===== config.mk =====
export PLATFORM = asap7
export DESIGN_NAME = mmio_peripheral_flat
export DESIGN_NICKNAME = d
export VERILOG_FILES = /design/src/rtl/mmio_pkg.sv /design/src/rtl/mmio_peripheral_if.sv /design/src/rtl/peripheral_timer.sv /design/src/rtl/mmio_peripheral.sv /design/src/flat_wrapper.sv
export SDC_FILE = /design/constraint.sdc
export NUM_CORES = 1
export LEC_CHECK = 0
export BUFFER_PORTS_ARGS = -buffer_cell BUFx2_ASAP7_75t_R
export CAP_MARGIN = 40
export CORE_UTILIZATION = 35
export CORNER = BC
export CTS_CLUSTER_DIAMETER = 15
export CTS_CLUSTER_SIZE = 40
export DETAILED_ROUTE_END_ITERATION = 10
export HOLD_SLACK_MARGIN = 15.0
export PLACE_DENSITY = 0.56
export REMOVE_ABC_BUFFERS = 1
export SLEW_MARGIN = 10
export SYNTH_ARGS = -nofsm -noshare
export SYNTH_HDL_FRONTEND = slang
export SYNTH_SLANG_ARGS = --single-unit

===== constraint.sdc =====
# times in ps, capacitances in fF
create_clock -name clk -period 369 [get_ports clk]
set_clock_uncertainty 20 [all_clocks]
set_input_delay 73.8 -clock clk [delete_from_list [all_inputs] [get_ports clk]]
set_output_delay 73.8 -clock clk [all_outputs]
set_load 5 [all_outputs]

===== src/rtl/mmio_pkg.sv =====
// Shared definitions for the MMIO peripheral slice.
// Contents:
//   OFF_*        byte offsets of each register from BASE_ADDR (address[1:0] ignored)
//   WINDOW_SPAN  size of the decoded window; offsets 0x00..0x1B hit
//   TCON_*       bit positions inside the timer control register
//   timer_wr_t   per-register write strobes from the decoder to the timer
package mmio_pkg;

    localparam logic [4:0] OFF_TH      = 5'h00;
    localparam logic [4:0] OFF_TL      = 5'h04;
    localparam logic [4:0] OFF_TCON    = 5'h08;
    localparam logic [4:0] OFF_LED     = 5'h0C;
    localparam logic [4:0] OFF_SW      = 5'h10;
    localparam logic [4:0] OFF_DIGITS  = 5'h14;
    localparam logic [4:0] OFF_SYSTICK = 5'h18;

    // Last mapped word is at 0x18, so any byte offset below 0x1C is inside.
    localparam logic [31:0] WINDOW_SPAN = 32'h0000_001C;

    localparam int TCON_W     = 3;
    localparam int TCON_EN    = 0;
    localparam int TCON_IRQEN = 1;
    localparam int TCON_IRQST = 2;

    typedef struct packed {
        logic th;
        logic tl;
        logic tcon;
    } timer_wr_t;

endpackage


===== src/rtl/mmio_peripheral_if.sv =====
// MEM-stage bus between the CPU and the peripheral.
// Signals:
//   MemRead, MemWrite  access strobes from the MEM stage
//   address            byte address (ex_mem ALU result)
//   write_data         store data (ex_mem rt)
//   read_data          combinational read data back to the MEM/WB mux
//   hit                address falls inside the peripheral window
interface mmio_peripheral_if;

    logic        MemRead;
    logic        MemWrite;
    logic [31:0] address;
    logic [31:0] write_data;
    logic [31:0] read_data;
    logic        hit;

    modport master (
        output MemRead,
        output MemWrite,
        output address,
        output write_data,
        input  read_data,
        input  hit
    );

    modport slave (
        input  MemRead,
        input  MemWrite,
        input  address,
        input  write_data,
        output read_data,
        output hit
    );

endinterface


===== src/rtl/peripheral_timer.sv =====
// Reloadable up-counting timer with overflow interrupt.
// Ports:
//   clk, reset  system clock, asynchronous active-high reset
//   wr          write strobes for TH / TL / TCON from the address decoder
//   wdata       CPU store data
//   th, tl      reload value and current count
//   tcon        [0] enable, [1] irq enable, [2] irq status
//   irq         irq_en & irq_status
module peripheral_timer
    import mmio_pkg::*;
(
    input  logic              clk,
    input  logic              reset,
    input  timer_wr_t         wr,
    input  logic [31:0]       wdata,
    output logic [31:0]       th,
    output logic [31:0]       tl,
    output logic [TCON_W-1:0] tcon,
    output logic              irq
);

    logic              overflow;
    logic [TCON_W-1:0] tcon_next;

    assign overflow = tcon[TCON_EN] && (tl == 32'hFFFF_FFFF);

    // A CPU write lands first, then an overflow may force the status bit back
    // on, so a clear racing an overflow never loses the interrupt.
    always_comb begin
        tcon_next = tcon;
        if (wr.tcon) begin
            tcon_next = wdata[TCON_W-1:0];
        end
        if (overflow && tcon[TCON_IRQEN]) begin
            tcon_next[TCON_IRQST] = 1'b1;
        end
    end

    // TH written this cycle only matters from the next cycle: the reload
    // reads the registered th, i.e. the old value.
    always_ff @(posedge clk or posedge reset) begin
        if (reset) begin
            th   <= '0;
            tl   <= '0;
            tcon <= '0;
        end else begin
            if (wr.th) begin
                th <= wdata;
            end
            if (wr.tl) begin
                tl <= wdata;
            end else if (tcon[TCON_EN]) begin
                tl <= overflow ? th : tl + 32'd1;
            end
            tcon <= tcon_next;
        end
    end

    assign irq = tcon[TCON_IRQEN] & tcon[TCON_IRQST];

endmodule


===== src/rtl/mmio_peripheral.sv =====
// Memory-mapped peripheral slave in parallel with DataMemory on the MEM stage.
// Provides a reloadable timer with interrupt, LED and 7-segment registers,
// a synchronised switch input and a free-running system tick.
// Ports:
//   clk, reset  system clock, asynchronous active-high reset
//   bus         MEM-stage slave port (strobes, address, data, hit)
//   switch      raw asynchronous board switches
//   led         LED register
//   digits      7-segment register, [11:8] anode, [7:0] segment
//   irq         timer interrupt request
module mmio_peripheral
    import mmio_pkg::*;
#(
    parameter logic [31:0] BASE_ADDR = 32'h4000_0000,
    parameter int          LED_WIDTH = 8,
    parameter int          SW_WIDTH  = 8
) (
    input  logic                 clk,
    input  logic                 reset,
    mmio_peripheral_if.slave     bus,
    input  logic [SW_WIDTH-1:0]  switch,
    output logic [LED_WIDTH-1:0] led,
    output logic [11:0]          digits,
    output logic                 irq
);

    logic [31:0]         offset;
    logic [4:0]          word;
    logic                hit;
    logic                wr_en;
    timer_wr_t           timer_wr;
    logic                wr_led;
    logic                wr_digits;
    logic [31:0]         th;
    logic [31:0]         tl;
    logic [TCON_W-1:0]   tcon;
    logic [31:0]         systick;
    logic [SW_WIDTH-1:0] sw_meta;
    logic [SW_WIDTH-1:0] sw_sync;
    logic [31:0]         rdata;

    // Subtracting the base makes addresses below BASE_ADDR wrap to huge
    // values, so one unsigned compare covers both window edges.
    assign offset = bus.address - BASE_ADDR;
    assign hit    = offset < WINDOW_SPAN;
    assign word   = {offset[4:2], 2'b00};
    assign wr_en  = bus.MemWrite & hit;

    always_comb begin
        timer_wr  = '0;
        wr_led    = 1'b0;
        wr_digits = 1'b0;
        if (wr_en) begin
            case (word)
                OFF_TH:     timer_wr.th   = 1'b1;
                OFF_TL:     timer_wr.tl   = 1'b1;
                OFF_TCON:   timer_wr.tcon = 1'b1;
                OFF_LED:    wr_led        = 1'b1;
                OFF_DIGITS: wr_digits     = 1'b1;
                default:    ;
            endcase
        end
    end

    peripheral_timer u_timer (
        .clk   (clk),
        .reset (reset),
        .wr    (timer_wr),
        .wdata (bus.write_data),
        .th    (th),
        .tl    (tl),
        .tcon  (tcon),
        .irq   (irq)
    );

    always_ff @(posedge clk or posedge reset) begin
        if (reset) begin
            led     <= '0;
            digits  <= '0;
            systick <= '0;
            sw_meta <= '0;
            sw_sync <= '0;
        end else begin
            if (wr_led) begin
                led <= bus.write_data[LED_WIDTH-1:0];
            end
            if (wr_digits) begin
                digits <= bus.write_data[11:0];
            end
            systick <= systick + 32'd1;
            sw_meta <= switch;
            sw_sync <= sw_meta;
        end
    end

    // Reads see registered state only, so a same-cycle write is not visible.
    always_comb begin
        rdata = '0;
        if (bus.MemRead && hit) begin
            case (word)
                OFF_TH:      rdata = th;
                OFF_TL:      rdata = tl;
                OFF_TCON:    rdata = {{(32-TCON_W){1'b0}}, tcon};
                OFF_LED:     rdata = {{(32-LED_WIDTH){1'b0}}, led};
                OFF_SW:      rdata = {{(32-SW_WIDTH){1'b0}}, sw_sync};
                OFF_DIGITS:  rdata = {20'h0_0000, digits};
                OFF_SYSTICK: rdata = systick;
                default:     rdata = '0;
            endcase
        end
    end

    assign bus.read_data = rdata;
    assign bus.hit       = hit;

endmodule


===== src/flat_wrapper.sv =====
// flat-port wrapper written by rule: the top's interface ports become plain ports
module mmio_peripheral_flat import mmio_pkg::*;
#(
    parameter logic [31:0] BASE_ADDR = 32'h4000_0000,
    parameter int          LED_WIDTH = 8,
    parameter int          SW_WIDTH  = 8
)
  (clk, reset, switch, led, digits, irq, bus_MemRead, bus_MemWrite, bus_address, bus_write_data, bus_read_data, bus_hit);
  mmio_peripheral_if bus_i ();
  input  logic clk;
  input  logic reset;
  input  logic [SW_WIDTH-1:0] switch;
  output logic [LED_WIDTH-1:0] led;
  output logic [11:0] digits;
  output logic irq;
  input wire logic [$bits(bus_i.MemRead)-1:0] bus_MemRead;
  input wire logic [$bits(bus_i.MemWrite)-1:0] bus_MemWrite;
  input wire logic [$bits(bus_i.address)-1:0] bus_address;
  input wire logic [$bits(bus_i.write_data)-1:0] bus_write_data;
  output wire logic [$bits(bus_i.read_data)-1:0] bus_read_data;
  output wire logic [$bits(bus_i.hit)-1:0] bus_hit;
  assign bus_i.MemRead = bus_MemRead;
  assign bus_i.MemWrite = bus_MemWrite;
  assign bus_i.address = bus_address;
  assign bus_i.write_data = bus_write_data;
  assign bus_read_data = bus_i.read_data;
  assign bus_hit = bus_i.hit;
  mmio_peripheral #(.BASE_ADDR(BASE_ADDR), .LED_WIDTH(LED_WIDTH), .SW_WIDTH(SW_WIDTH)) u_core (.clk(clk), .reset(reset), .bus(bus_i), .switch(switch), .led(led), .digits(digits), .irq(irq));
endmodule

After elaboration in Yosys (flattened, before gate mapping)
Index checks and enable logic that the tools add are counted.
Word-level totals
  word-level logic and storage cells: 43
  bits of input ports: 76
  bits in registers: 135
  output and inout port bits: 54
Operators by class
  equal/unequal tests: 7
  multiplexer cells: 15
  reduce and logical (&&, ||, !) cells: 6
  bitwise operators: 2
  $add $sub $neg: 3
  magnitude comparators: 1
Operators with widths (number)
  32-bit case mux with 7 select lines: 1
  32-bit two-way mux: 4
  32-bit by 1-bit adder with 32-bit output, second input constant: 2
  32-bit equality test, second input constant: 1
  32-bit by 5-bit less-than comparator with 1-bit output, second input constant: 1
  32-bit by 31-bit subtractor with 32-bit output, second input constant: 1
  3-bit equality test, second input constant: 3
  1-bit two-way mux: 8
  3-bit by 2-bit equality test with 1-bit output, second input constant: 2
  3-bit two-way mux: 2
  5-bit zero test: 1
  2-bit nonzero test: 2
  3-bit by 1-bit equality test with 1-bit output, second input constant: 1
  1-bit logical AND: 3
  1-bit bitwise AND: 2

Logic depth before layout (Yosys ltp)
Gate-level depths: netlist of the first run.
  depth in word-level cells: 6
  depth in mapped cells: 10
  mapped depth without buffers: 6

Cells and area by module
Synthesis of the first run repeated with hierarchy kept, for this count alone.
Second synthesis, totals
  cell total of the unflattened synthesis: 864
  area total of the unflattened synthesis: 117.398 um^2
By module, submodules not included
  mmio_peripheral: times used 1, area each 58.743 um^2, cells each 416
  peripheral_timer: times used 1, area each 58.655 um^2, cells each 448

Least setup slack after synthesis of the first run
OpenSTA, ideal clock, no wires.
  path kind: input port to output port
  from: input bus_address[3]
  to: output bus_read_data[11]
  cell stages on the path: 8
  required time: 275.2 ps
  arrival time: 244.2 ps
  setup slack: 31.0 ps
  cells stage by stage: BUFx2 AND3x1 OR4x1 NOR2x1 AND2x2 OA211x2 BUFx2 OA21x2
On the way
  word-level cells in the longest chain between the ends: 4
  elaborated cells between the ends (all ways): 12
Ends and longest elaborated chain
  from (decl): RTL line flat_wrapper.sv:18  | input wire logic [$bits(bus_i.address)-1:0] bus_address;
  32-bit by 31-bit subtractor with 32-bit output: RTL line mmio_peripheral.sv:44  | assign offset = bus.address - BASE_ADDR;
  32-bit by 5-bit less-than comparator with 1-bit output: RTL line mmio_peripheral.sv:45  | assign hit = offset < WINDOW_SPAN;
  named net bus_hit: RTL line flat_wrapper.sv:21  | output wire logic [$bits(bus_i.hit)-1:0] bus_hit;
  1-bit logical AND: RTL line mmio_peripheral.sv:99  | if (bus.MemRead && hit) begin
  32-bit two-way mux: RTL line mmio_peripheral.sv:99
  to (decl): RTL line flat_wrapper.sv:20  | output wire logic [$bits(bus_i.read_data)-1:0] bus_read_data;
The timed path passes the listed nets, and every way through them passes these cells.

Worst setup path in the final report of the first run
  from: input bus_address[13]
  to: output bus_read_data[14]
On the way
  word-level cells in the longest chain between the ends: 4
Ends and longest elaborated chain (RTL line)
  32-bit by 31-bit subtractor with 32-bit output: mmio_peripheral.sv:44
  32-bit by 5-bit less-than comparator with 1-bit output: mmio_peripheral.sv:45
  1-bit logical AND: mmio_peripheral.sv:99
  32-bit two-way mux: mmio_peripheral.sv:99
Every way passes these cells.

==> results of run 1 <==
## area by class of cell
| cell class | count | area share, % |
|---|---|---|
| Multi-Input combinational cell | 531 | 39.9 |
| Sequential cell | 135 | 35.4 |
| Timing Repair Buffer | 227 | 12.3 |
| Tie cell | 135 | 4.09 |
| Clock buffer | 22 | 2.84 |
| Tap cell | 134 | 2.71 |
| Inverter | 71 | 2.17 |
| Clock inverter | 9 | 0.545 |
## stage by stage
step / instance area, sq um / utilization [%] / hold WS [ps] / cells / setup slack, ps
4_1_cts: 144 / 44.0 / 15.8 / 1263 / 9.14
2_1_floorplan: 118 / - / 10.8 / 872 / -20.1
3_3_place_gp: 135 / 41.0 / 11.0 / 1167 / 9.92
6_report: 144 / 44.0 / 17.9 / 1264 / 7.88
5_1_grt: 144 / 44.0 / 15.1 / 1264 / 1.84
3_5_place_dp: 135 / 41.0 / 11.2 / 1167 / 9.28
## kinds of logic (layout without fill, tap and decap cells)
group | after synthesis | count (layout) | synth area share [%]
AOI/OAI and AO/OA | 249 | 249 | 25.0
xor gates and xnor gates | 42 | 42 | 5.81
buffers and inverters | 127 | 329 | 6.32
DFF | 135 | 135 | 44.0
other | 1 | 135 | 0.0376
and+or+nand+nor | 240 | 240 | 18.8
## repair_timing
| item | in CTS | in global routing |
|---|---|---|
| endpoints found under the hold margin | 103 | 1 |
| hold buffers | 65 | 1 |
| gates resized for setup | 0 | 0 |
## state kept, by name, summed over array words and instances, names as in the netlist
signal and cells:
u_core.led 8, u_core.u_timer.th 32, u_core.digits 12, u_core.u_timer.tcon 3, u_core.sw_sync 8, u_core.sw_meta 8, u_core.u_timer.tl 32, u_core.systick 32
## critical path, stage by stage
cell and delay [ps]:
BUFx2_ASAP7_75t_R 11, OR4x1_ASAP7_75t_R 26, OR5x1_ASAP7_75t_R 38, NOR2x1_ASAP7_75t_R 12, AND2x2_ASAP7_75t_R 18, OA211x2_ASAP7_75t_R 24, BUFx6f_ASAP7_75t_R 17, OA21x2_ASAP7_75t_R 19
BUFx2_ASAP7_75t_R 19
## placed cells by master (no fill, tap or decap), types with 19 or more instances in the layout
| master | instances |
|---|---|
| BUFx3_ASAP7_75t_R | 22 |
| OAI21x1_ASAP7_75t_R | 23 |
| OA211x2_ASAP7_75t_R | 42 |
| OAI22x1_ASAP7_75t_R | 21 |
| NAND2x1_ASAP7_75t_R | 83 |
| AO21x1_ASAP7_75t_R | 22 |
| OA21x2_ASAP7_75t_R | 91 |
| NOR2x1_ASAP7_75t_R | 35 |
| OR2x2_ASAP7_75t_R | 19 |
| INVx1_ASAP7_75t_R | 70 |
| XOR2x2_ASAP7_75t_R | 23 |
| TIEHIx1_ASAP7_75t_R | 135 |
| DFFASRHQNx1_ASAP7_75t_R | 135 |
| OR3x1_ASAP7_75t_R | 38 |
| AND2x2_ASAP7_75t_R | 21 |
| BUFx2_ASAP7_75t_R | 195 |
## worst max-delay path by stage
stage	start	endpoint	cells past startpoint
2_1_floorplan	u_core.u_timer.tcon[0]	u_core.u_timer.tl[10]	5
3_3_place_gp	bus_address[13]	bus_read_data[14]	9
3_5_place_dp	bus_address[13]	bus_read_data[14]	9
4_1_cts	bus_address[13]	bus_read_data[14]	9
5_1_grt	bus_address[13]	bus_read_data[14]	9
6_report	bus_address[13]	bus_read_data[14]	9
## routing by layer
| layer | GRT usage (%) | up-vias | routed length [um] |
|---|---|---|---|
| M4 | 2.21 | 94 | 206 |
| M2 | 20.3 | 5086 | 1170 |
| M3 | 17.3 | 423 | 1410 |
| M1 | - | 3279 | - |
| M7 | 0 | - | 0 |
| M6 | 0 | 0 | 0 |
| M5 | 2.12 | 0 | 80 |
## power by group
| part | internal [W] | total [W] | switching (W) |
|---|---|---|---|
| combinational | 0.0000445 | 0.000106 | 0.0000613 |
| clock | 0.000319 | 0.000560 | 0.000241 |
| sequential | 0.000405 | 0.000406 | 0.00000109 |
==> run summary, run 1 <==
====================================================================================
Run status                                                              finished, final reports clean
Vert. Die Dim                                                                20.2 um
DRC errors left                                                                    0
Cell types occupying the most area after synthesis                      DFFASRHQNx1_ASAP7_75t_R, OA21x2_ASAP7_75t_R, NAND2x1_ASAP7_75t_R, OA211x2_ASAP7_75t_R, XOR2x2_ASAP7_75t_R
Number of cells on the worst reg-to-reg path                                       6
Via density per instance                                                        7.03
Mean area per synthesized cell                                           0.146 sq um
Fin crit share                                                                 97.9%
TritonCTS clock tree                                                           built
Clock slew at reported path FFs                                                11 ps
ANT nets after route                                                               0
Average wire per standard cell                                               2.26 um
Area share of the largest cell type after synthesis                            44.0%
Share of layout cells above drive strength 1                                   42.9%
Global route overflow                                                              0
Max Fclk                                                                    2770 MHz
Synth-to-layout area growth                                                    24.3%
Post-route minimum period                                                     361 ps
Launch point of the worst hold path                                     bus_write_data[21]
Capturing point of the worst reg2reg path                               u_core.systick[31]
Setup TNS after final layout                                                    0 ps
Most frequently used flop master after synthesis                        DFFASRHQNx1_ASAP7_75t_R
Setup Buffers After CTS                                                            0
Via count of the routed design                                                 8,882
Number of DRC markers after the initial detailed-route iteration                 234
P_leak                                                                       84.8 nW
Number of levels the H-tree was split into                                         4
Core Area                                                                  328 sq um
Via count of the first global-routing pass                                     8,085
Yosys warns                                                                        1
Starting density of the core                                                   35.4%
Post-synthesis sequential area ratio                                           44.0%
Io pins                                                                          130
Worst reg-to-reg setup slack                                                   51 ps
Diodes inserted                                                                    0
Highest net fanout along the worst path                                           19
Area leader, netlist                                                    DFFASRHQNx1_ASAP7_75t_R
Buffer cell driving the clock tree root                                 BUFx4_ASAP7_75t_R
First-pass GRT wire length                                                   4390 um
Number of cells on the worst hold path                                             4
Most frequently used cell type in the post-synthesis netlist            DFFASRHQNx1_ASAP7_75t_R
Footprint of the multi-input gates                                        57.6 sq um
Clock buffers created by TritonCTS                                                17
Proportion of synthesized flip-flops having asynchronous set or reset           100%
Startpoint of the worst register-to-register path                       u_core.systick[0]
Area of all sequential standard cells                                     51.2 sq um
Setup crit start kind                                                      input pin
Worst min-delay path class                                              input pin to register
VDD IR-drop max                                                              3.16 mV
Final weighted congestion in routability-driven placement                      0.575
Syn Std Cell Area                                                          116 sq um
DR pass1 iterations                                                                4
Hold Path End                                                           u_core.u_timer.tl[21]
Crit Path Class                                                         input pin to primary output
Num Clock Sinks                                                                  135
Data required, critical path                                                  275 ps
Row count                                                                         67
Slew of the pin with the lowest slew margin                                   133 ps
# setup viols final                                                                0
Clock network latency to the later pin of the worst-skew pair                  63 ps
Count of different cell masters after synthesis                                   33
Endpoint arrival time on the critical path                                    267 ps
Maximum number of pins on one net before global-route repair                      49
Routed wire length                                                           2860 um
Layout Nets                                                                    1,194
Top cells by count, synth                                               DFFASRHQNx1_ASAP7_75t_R, OA21x2_ASAP7_75t_R, NAND2x1_ASAP7_75t_R
Overall power                                                              0.00107 W
Pins over their slew limit                                                         0
Half-perimeter wire length of the detailed placement result                  2060 um
Total die area                                                             409 sq um
Fill cell count                                                                1,762
Count of input and output buffers                                                127
Maximum buffer depth of the clock tree                                             2
Critical path endpoint category                                         primary output
Slew Limit Headroom                                                            58.5%
Die width                                                                    20.2 um
Unrepaired setup endpoints after global routing                                false
Syn Inst Count                                                                   794
Synth Register Bits                                                              135
Pwr/cell area                                                           7420 nW/um^2
Global-route usage over all layers                                             8.60%
Max-capacitance violation count                                                    0
Final hold violations                                                              0
====================================================================================
Power figures use the tool's default switching activity.
==> inputs of run 2 (changes only) <==
--- a/config.mk
+++ b/config.mk
@@ -7,14 +7,15 @@
 export LEC_CHECK = 0
 export BUFFER_PORTS_ARGS = -buffer_cell BUFx2_ASAP7_75t_R
 export CAP_MARGIN = 40
+export CELL_PAD_IN_SITES_DETAIL_PLACEMENT = 2
+export CELL_PAD_IN_SITES_GLOBAL_PLACEMENT = 2
 export CORE_UTILIZATION = 35
 export CORNER = BC
 export CTS_CLUSTER_DIAMETER = 15
 export CTS_CLUSTER_SIZE = 40
 export DETAILED_ROUTE_END_ITERATION = 10
 export HOLD_SLACK_MARGIN = 15.0
-export PLACE_DENSITY = 0.56
-export REMOVE_ABC_BUFFERS = 1
+export PLACE_DENSITY = 0.76
 export SLEW_MARGIN = 10
 export SYNTH_ARGS = -nofsm -noshare
 export SYNTH_HDL_FRONTEND = slang
==> run 2 against run 1 <==
  * Register-to-register slack worse by 17 ps
  * Critical path depth unchanged
  * Global-route usage up 0.81 points
  * Sequential share of layout area down 0.11 points
  * Combinational power about the same
  * Wire length up 9.1%
  * Sequential cell count unchanged
  * Critical path type unchanged
  * Critical endpoint is now bus_read_data[12]
  * Largest cell class unchanged
==> run summary, run 2 (synthesis gave the netlist of run 1 again) <==
===============================================================================
Run status                                                         finished, final reports clean   unchanged
Buffer cell driving the clock tree root                            BUFx4_ASAP7_75t_R   unchanged
Max Fclk                                                               2760 MHz   was 2770 MHz
Diodes inserted                                                               0   unchanged
Crit Path Class                                                    input pin to primary output   unchanged
Critical path endpoint category                                    primary output   unchanged
Number of DRC markers after the initial detailed-route iteration            189   was 234
Clock network latency to the later pin of the worst-skew pair             63 ps   about the same
Average wire per standard cell                                          2.46 um   was 2.26 um
Pwr/cell area                                                      7530 nW/um^2   was 7420 nW/um^2
Cell-by-cell listing of the critical path                          BUFx2 > OR4x1 > OR5x1 > NOR2x1 > AND2x2 > OA211x2 > BUFx6f > OA21x2 > BUFx2   unchanged
Worst reg-to-reg setup slack                                              34 ps   was 51 ps
Fin crit share                                                            98.3%   was 97.9%
Count of input and output buffers                                           127   unchanged
Data required, critical path                                             275 ps   about the same
Leading cell type in the layout, fill and taps excluded            BUFx2_ASAP7_75t_R   unchanged
Global-route usage over all layers                                        9.41%   was 8.60%
Pins over their slew limit                                                    0   unchanged
DRC errors left                                                               0   unchanged
Clock buffers created by TritonCTS                                           17   unchanged
Endpoint arrival time on the critical path                               269 ps   was 267 ps
Half-perimeter wire length of the detailed placement result             2190 um   was 2060 um
Setup crit start kind                                                 input pin   unchanged
Maximum buffer depth of the clock tree                                        2   unchanged
Clock slew at reported path FFs                                           12 ps   was 11 ps
DR pass1 iterations                                                           4   unchanged
Overall power                                                         0.00109 W   was 0.00107 W
Worst min-delay path class                                         input pin to register   unchanged
Commonest cells after routing, fill and taps aside                 BUFx2_ASAP7_75t_R, DFFASRHQNx1_ASAP7_75t_R, TIEHIx1_ASAP7_75t_R, OA21x2_ASAP7_75t_R, NAND2x1_ASAP7_75t_R   unchanged
Unrepaired setup endpoints after global routing                           false   unchanged
Core Area                                                             328 sq um   unchanged
Worst setup slack after layout                                          6.29 ps   was 7.88 ps
Global route overflow                                                         0   unchanged
Slew of the pin with the lowest slew margin                              114 ps   was 133 ps
Via count of the routed design                                            8,985   was 8,882
Setup WS pre-CTS                                                        8.55 ps   was 9.28 ps
Fill cell count                                                           2,093   was 1,762
Starting density of the core                                              35.4%   unchanged
TritonCTS clock tree                                                      built   unchanged
Setup Buffers After CTS                                                       0   unchanged
Row count                                                                    67   unchanged
Io pins                                                                     130   unchanged
Highest net fanout along the worst path                                      19   unchanged
Num Clock Sinks                                                             135   unchanged
Maximum number of pins on one net before global-route repair                 53   was 49
ANT nets after route                                                          0   unchanged
Die width                                                               20.2 um   unchanged
Slew Limit Headroom                                                       64.4%   was 58.5%
Total die area                                                        409 sq um   unchanged
Final hold violations                                                         0   unchanged
First-pass GRT wire length                                              4820 um   was 4390 um
Post-route minimum period                                                363 ps   was 361 ps
Share of layout cells above drive strength 1                              43.2%   was 42.9%
Routed wire length                                                      3120 um   was 2860 um
Setup TNS after final layout                                               0 ps   unchanged
VDD IR-drop max                                                         3.53 mV   was 3.16 mV
Largest stage delay on the critical path                                  37 ps   was 38 ps
P_leak                                                                  85.1 nW   was 84.8 nW
Number of levels the H-tree was split into                                    4   unchanged
Via count of the first global-routing pass                                8,778   was 8,085
Cell seen most often among critical-path stages                    BUFx2_ASAP7_75t_R   unchanged
M4 routed wirelength                                                     206 um   unchanged
# setup viols final                                                           0   unchanged
Vert. Die Dim                                                           20.2 um   unchanged
Layout Nets                                                               1,199   was 1,194
Final weighted congestion in routability-driven placement                 0.555   was 0.575
Via density per instance                                                   7.07   was 7.03
Final hold slack                                                        17.1 ps   was 17.9 ps
Synth-to-layout area growth                                               24.6%   was 24.3%
Leading registers by flop count                                    u_core.systick x32, u_core.u_timer.th x32, u_core.u_timer.tl x32   unchanged
Critical Path Slowest Stage Cell                                   OR5x1_ASAP7_75t_R   unchanged
M2 layer wirelength in the final routing                                1230 um   was 1170 um
M3 WL post-DR                                                           1610 um   was 1410 um
Max-capacitance violation count                                               0   unchanged
===============================================================================
-- run 2: cell count changes in the layout (fill, tap and decap cells not counted), sizes merged --
cell / previous run / this run
BUF: 249 / 254
INV: 80 / 81
-- run 2: stage by stage --
| step | instance area (sq um) | std cells | utilization [%] |
|---|---|---|---|
| 6_report | 145 | 1270 | 44.1 |
| 5_1_grt | 145 | 1270 | 44.1 |
| 4_1_cts | 145 | 1268 | 44.1 |
| 3_5_place_dp | 135 | 1171 | 41.1 |
| 3_3_place_gp | 135 | 1171 | 41.1 |
| 2_1_floorplan | 122 | 928 | - |
-- run 2: cell type report --
type	instances	area (sq um)	share of cell area [%]
Clock buffer	22	4.26	2.94
Clock inverter	10	0.816	0.564
Inverter	71	3.13	2.16
Multi-Input combinational cell	531	57.6	39.8
Sequential cell	135	51.2	35.3
Tap cell	134	3.91	2.70
Tie cell	135	5.90	4.08
Timing Repair Buffer	232	18.0	12.4
-- run 2: final timing paths --
| check | cells after the start | startpoint | end |
|---|---|---|---|
| max in group asynchronous | 4 | reset | u_core.systick[17] |
| worst min register to register | 2 | u_core.sw_meta[1] | u_core.sw_sync[1] |
| min in group asynchronous | 3 | reset | u_core.sw_meta[1] |
| worst max-delay path | 9 | bus_address[28] | bus_read_data[12] |
| worst max register to register | 7 | u_core.u_timer.tl[13] | u_core.u_timer.tl[10] |
| worst min-delay path | 3 | bus_write_data[30] | u_core.u_timer.tl[30] |
-- run 2: where the power goes --
part | leakage [nW] | internal [W] | switching (W)
Combinational | 64.6 | 0.0000452 | 0.0000629
Sequential | 15.8 | 0.000405 | 0.00000119
Clock | 4.60 | 0.000334 | 0.000242
Total | 85.1 | 0.000785 | 0.000306
-- run 2: layer usage --
| layer | global-route usage (%) | share of wire (%) |
|---|---|---|
| M7 | 0 | 0 |
| M2 | 21.4 | 39 |
| M5 | 2.03 | 2.4 |
| M4 | 2.17 | 6.6 |
| M3 | 20.0 | 52 |
| M6 | 0 | 0 |
-- run 2: critical path: cells and delay by family --
kind,cells,cell delay (ps)
and+or+nand+nor,4,92
AOI/OAI and AO/OA,2,46
buffers and inverters,3,48
-- run 2: repair_timing --
action | 4_1_cts | 5_1_grt
hold endpoints to repair | 111 | 2
gates resized for setup | 0 | 0
hold buffers | 65 | 2
==> inputs of run 3 (changes only) <==
--- a/config.mk
+++ b/config.mk
@@ -16,6 +16,7 @@
 export DETAILED_ROUTE_END_ITERATION = 10
 export HOLD_SLACK_MARGIN = 15.0
 export PLACE_DENSITY = 0.76
+export SETUP_SLACK_MARGIN = 10.0
 export SLEW_MARGIN = 10
 export SYNTH_ARGS = -nofsm -noshare
 export SYNTH_HDL_FRONTEND = slang
==> run 3 against run 2 <==
  * Final area grew 1.2%
  * Global-route usage is essentially flat
  * Critical path type unchanged
  * Sequential power is essentially flat
  * Combinational power is essentially flat
  * Largest cell class unchanged
  * Core utilization grew 0.52 points
==> run summary, run 3 (synthesis gave the netlist of run 1 again) <==
===============================================================================
Buffers plus inverters on the worst setup path                                3   unchanged
# setup viols final                                                           0   unchanged
Data required, critical path                                             275 ps   about the same
Number of cells on the worst hold path                                        3   unchanged
Synth-to-layout area growth                                               26.1%   was 24.6%
VDD IR-drop max                                                         3.52 mV   was 3.53 mV
Highest net fanout along the worst path                                       6   was 19
P_leak                                                                  88.0 nW   was 85.1 nW
Final hold violations                                                         0   unchanged
DRC errors left                                                               0   unchanged
M3 WL post-DR                                                           1650 um   was 1610 um
Crit path max-delay family                                         simple AND/OR/NAND/NOR gates   unchanged
Setup TNS after final layout                                               0 ps   unchanged
Maximum number of pins on one net before global-route repair                 53   unchanged
Total die area                                                        409 sq um   unchanged
DR pass1 iterations                                                           4   unchanged
Clock buffers created by TritonCTS                                           17   unchanged
Max Fclk                                                               2790 MHz   was 2760 MHz
Number of cells on the worst reg-to-reg path                                  7   unchanged
Area of all sequential standard cells                                51.2 sq um   unchanged
Via count of the routed design                                            9,072   was 8,985
Number of levels the H-tree was split into                                    4   unchanged
Worst reg-to-reg setup slack                                              34 ps   about the same
Clock slew at reported path FFs                                           12 ps   about the same
Routed wire length                                                      3170 um   was 3120 um
Average wire per standard cell                                          2.49 um   was 2.46 um
Maximum buffer depth of the clock tree                                        2   unchanged
Io pins                                                                     130   unchanged
Critical path endpoint category                                    primary output   unchanged
M2 layer wirelength in the final routing                                1240 um   was 1230 um
Max-capacitance violation count                                               0   unchanged
Via count of the first global-routing pass                                8,761   was 8,778
Cell-by-cell listing of the critical path                          BUFx3 > OR4x1 > OR5x1 > NOR2x1 > AND2x2 > OA211x2 > BUFx6f > OA211x2 > BUFx6f   was BUFx2 > OR4x1 > OR5x1 > NOR2x1 > AND2x2 > OA211x2 > BUFx6f > OA21x2 > BUFx2
Core Area                                                             328 sq um   unchanged
Starting density of the core                                              35.4%   unchanged
Die width                                                               20.2 um   unchanged
Fin crit share                                                            97.3%   was 98.3%
Capturing point of the worst reg2reg path                          u_core.u_timer.tl[10]   unchanged
Num Clock Sinks                                                             135   unchanged
Clock network latency to the later pin of the worst-skew pair             63 ps   about the same
Critical Path Slowest Stage Cell                                   OA211x2_ASAP7_75t_R   was OR5x1_ASAP7_75t_R
Overall power                                                         0.00109 W   about the same
TritonCTS clock tree                                                      built   unchanged
Commonest cells after routing, fill and taps aside                 BUFx2_ASAP7_75t_R, DFFASRHQNx1_ASAP7_75t_R, TIEHIx1_ASAP7_75t_R, OA21x2_ASAP7_75t_R, NAND2x1_ASAP7_75t_R   unchanged
Buffer cell driving the clock tree root                            BUFx4_ASAP7_75t_R   unchanged
Pins over their slew limit                                                    0   unchanged
Vert. Die Dim                                                           20.2 um   unchanged
Post-route minimum period                                                359 ps   was 363 ps
Slew of the pin with the lowest slew margin                              116 ps   was 114 ps
Layout Nets                                                               1,202   was 1,199
Setup Buffers After CTS                                                       0   unchanged
Global-route usage over all layers                                        9.39%   was 9.41%
Launch point of the worst hold path                                bus_write_data[30]   unchanged
Worst min-delay path class                                         input pin to register   unchanged
M4 routed wirelength                                                     208 um   was 206 um
Unrepaired setup endpoints after global routing                            true   was false
Startpoint of the worst register-to-register path                  u_core.u_timer.tl[13]   unchanged
Via density per instance                                                   7.13   was 7.07
First-pass GRT wire length                                              4810 um   was 4820 um
Half-perimeter wire length of the detailed placement result             2190 um   unchanged
Leading cell type in the layout, fill and taps excluded            BUFx2_ASAP7_75t_R   unchanged
Setup crit start kind                                                 input pin   unchanged
Run status                                                         finished, final reports clean   unchanged
Crit Path Class                                                    input pin to primary output   unchanged
Fill cell count                                                           2,083   was 2,093
ANT nets after route                                                          0   unchanged
Number of DRC markers after the initial detailed-route iteration            185   was 189
Final weighted congestion in routability-driven placement                 0.555   unchanged
Diodes inserted                                                               0   unchanged
Share of layout cells above drive strength 1                              43.4%   was 43.2%
Row count                                                                    67   unchanged
Leading registers by flop count                                    u_core.systick x32, u_core.u_timer.th x32, u_core.u_timer.tl x32   unchanged
Global route overflow                                                         0   unchanged
Slew Limit Headroom                                                       63.6%   was 64.4%
Largest stage delay on the critical path                                  35 ps   was 37 ps
Pwr/cell area                                                      7460 nW/um^2   was 7530 nW/um^2
Hold Path End                                                      u_core.u_timer.tl[30]   unchanged
Endpoint arrival time on the critical path                               265 ps   was 269 ps
Footprint of the multi-input gates                                   57.6 sq um   unchanged
Count of input and output buffers                                           127   unchanged
===============================================================================
[run 3: cell types whose count changed in the layout (fill, tap and decap cells not counted), sizes merged]
| cell | change |
|---|---|
| BUF | +3 |
[run 3: worst min-delay path, cell delays in order]
cell	delay (ps)
BUFx2_ASAP7_75t_R	10
BUFx2_ASAP7_75t_R	13
AO22x1_ASAP7_75t_R	15
[run 3: power breakdown]
| group | total [W] | internal (W) | switching (W) |
|---|---|---|---|
| sequential | 0.000406 | 0.000405 | 0.00000117 |
| clock | 0.000577 | 0.000334 | 0.000243 |
| combinational | 0.000109 | 0.0000464 | 0.0000630 |
| total | 0.00109 | 0.000786 | 0.000307 |
[run 3: worst max-delay path by stage]
stage	end	from	depth (start not counted)	slack, ps
after floorplan	u_core.digits[0]	reset	1	23
after global placement	bus_read_data[28]	bus_address[28]	9	9
after detailed placement	bus_read_data[28]	bus_address[28]	9	9
after CTS	bus_read_data[28]	bus_address[28]	9	8
after global routing	bus_read_data[2]	bus_address[9]	9	5
final	bus_read_data[2]	bus_address[21]	9	10
[run 3: layer usage]
layer | GRT usage, % | part of all wire, % | up-vias
M7 | 0 | 0 | -
M6 | 0 | 0 | 0
M5 | 2.03 | 2.4 | 0
M4 | 2.23 | 6.6 | 83
M3 | 19.9 | 52 | 409
M2 | 21.3 | 39 | 5284
M1 | - | - | 3296
[run 3: cell type report]
type                    count  area share (%)
multi-input cells         531            39.3
flip-flops and latches    135            34.9
repair buffers            235            13.4
tie cells                 135            4.03
clock buffers              22            2.91
well taps                 134            2.67
inverters                  71            2.14
clock inverters            10           0.557
[run 3: what timing repair did]
item	4_1_cts	5_1_grt
setup endpoints to repair	20	31
gates cloned	0	3
pin swaps	0	11
gates resized for setup	1	65
hold buffers	65	2
hold endpoints to repair	111	2
[run 3: through the flow]
step	utilization [%]	hold slack (ps)	cell area (sq um)	setup slack, ps	instances
final	44.6	17.7	147	10.0	1273
after global routing	44.6	15.0	147	4.79	1273
after CTS	44.1	15.4	145	8.29	1268
after detailed placement	41.1	11.3	135	8.55	1171
after global placement	41.1	10.9	135	9.31	1171
after floorplan	-	10.8	122	23.5	928
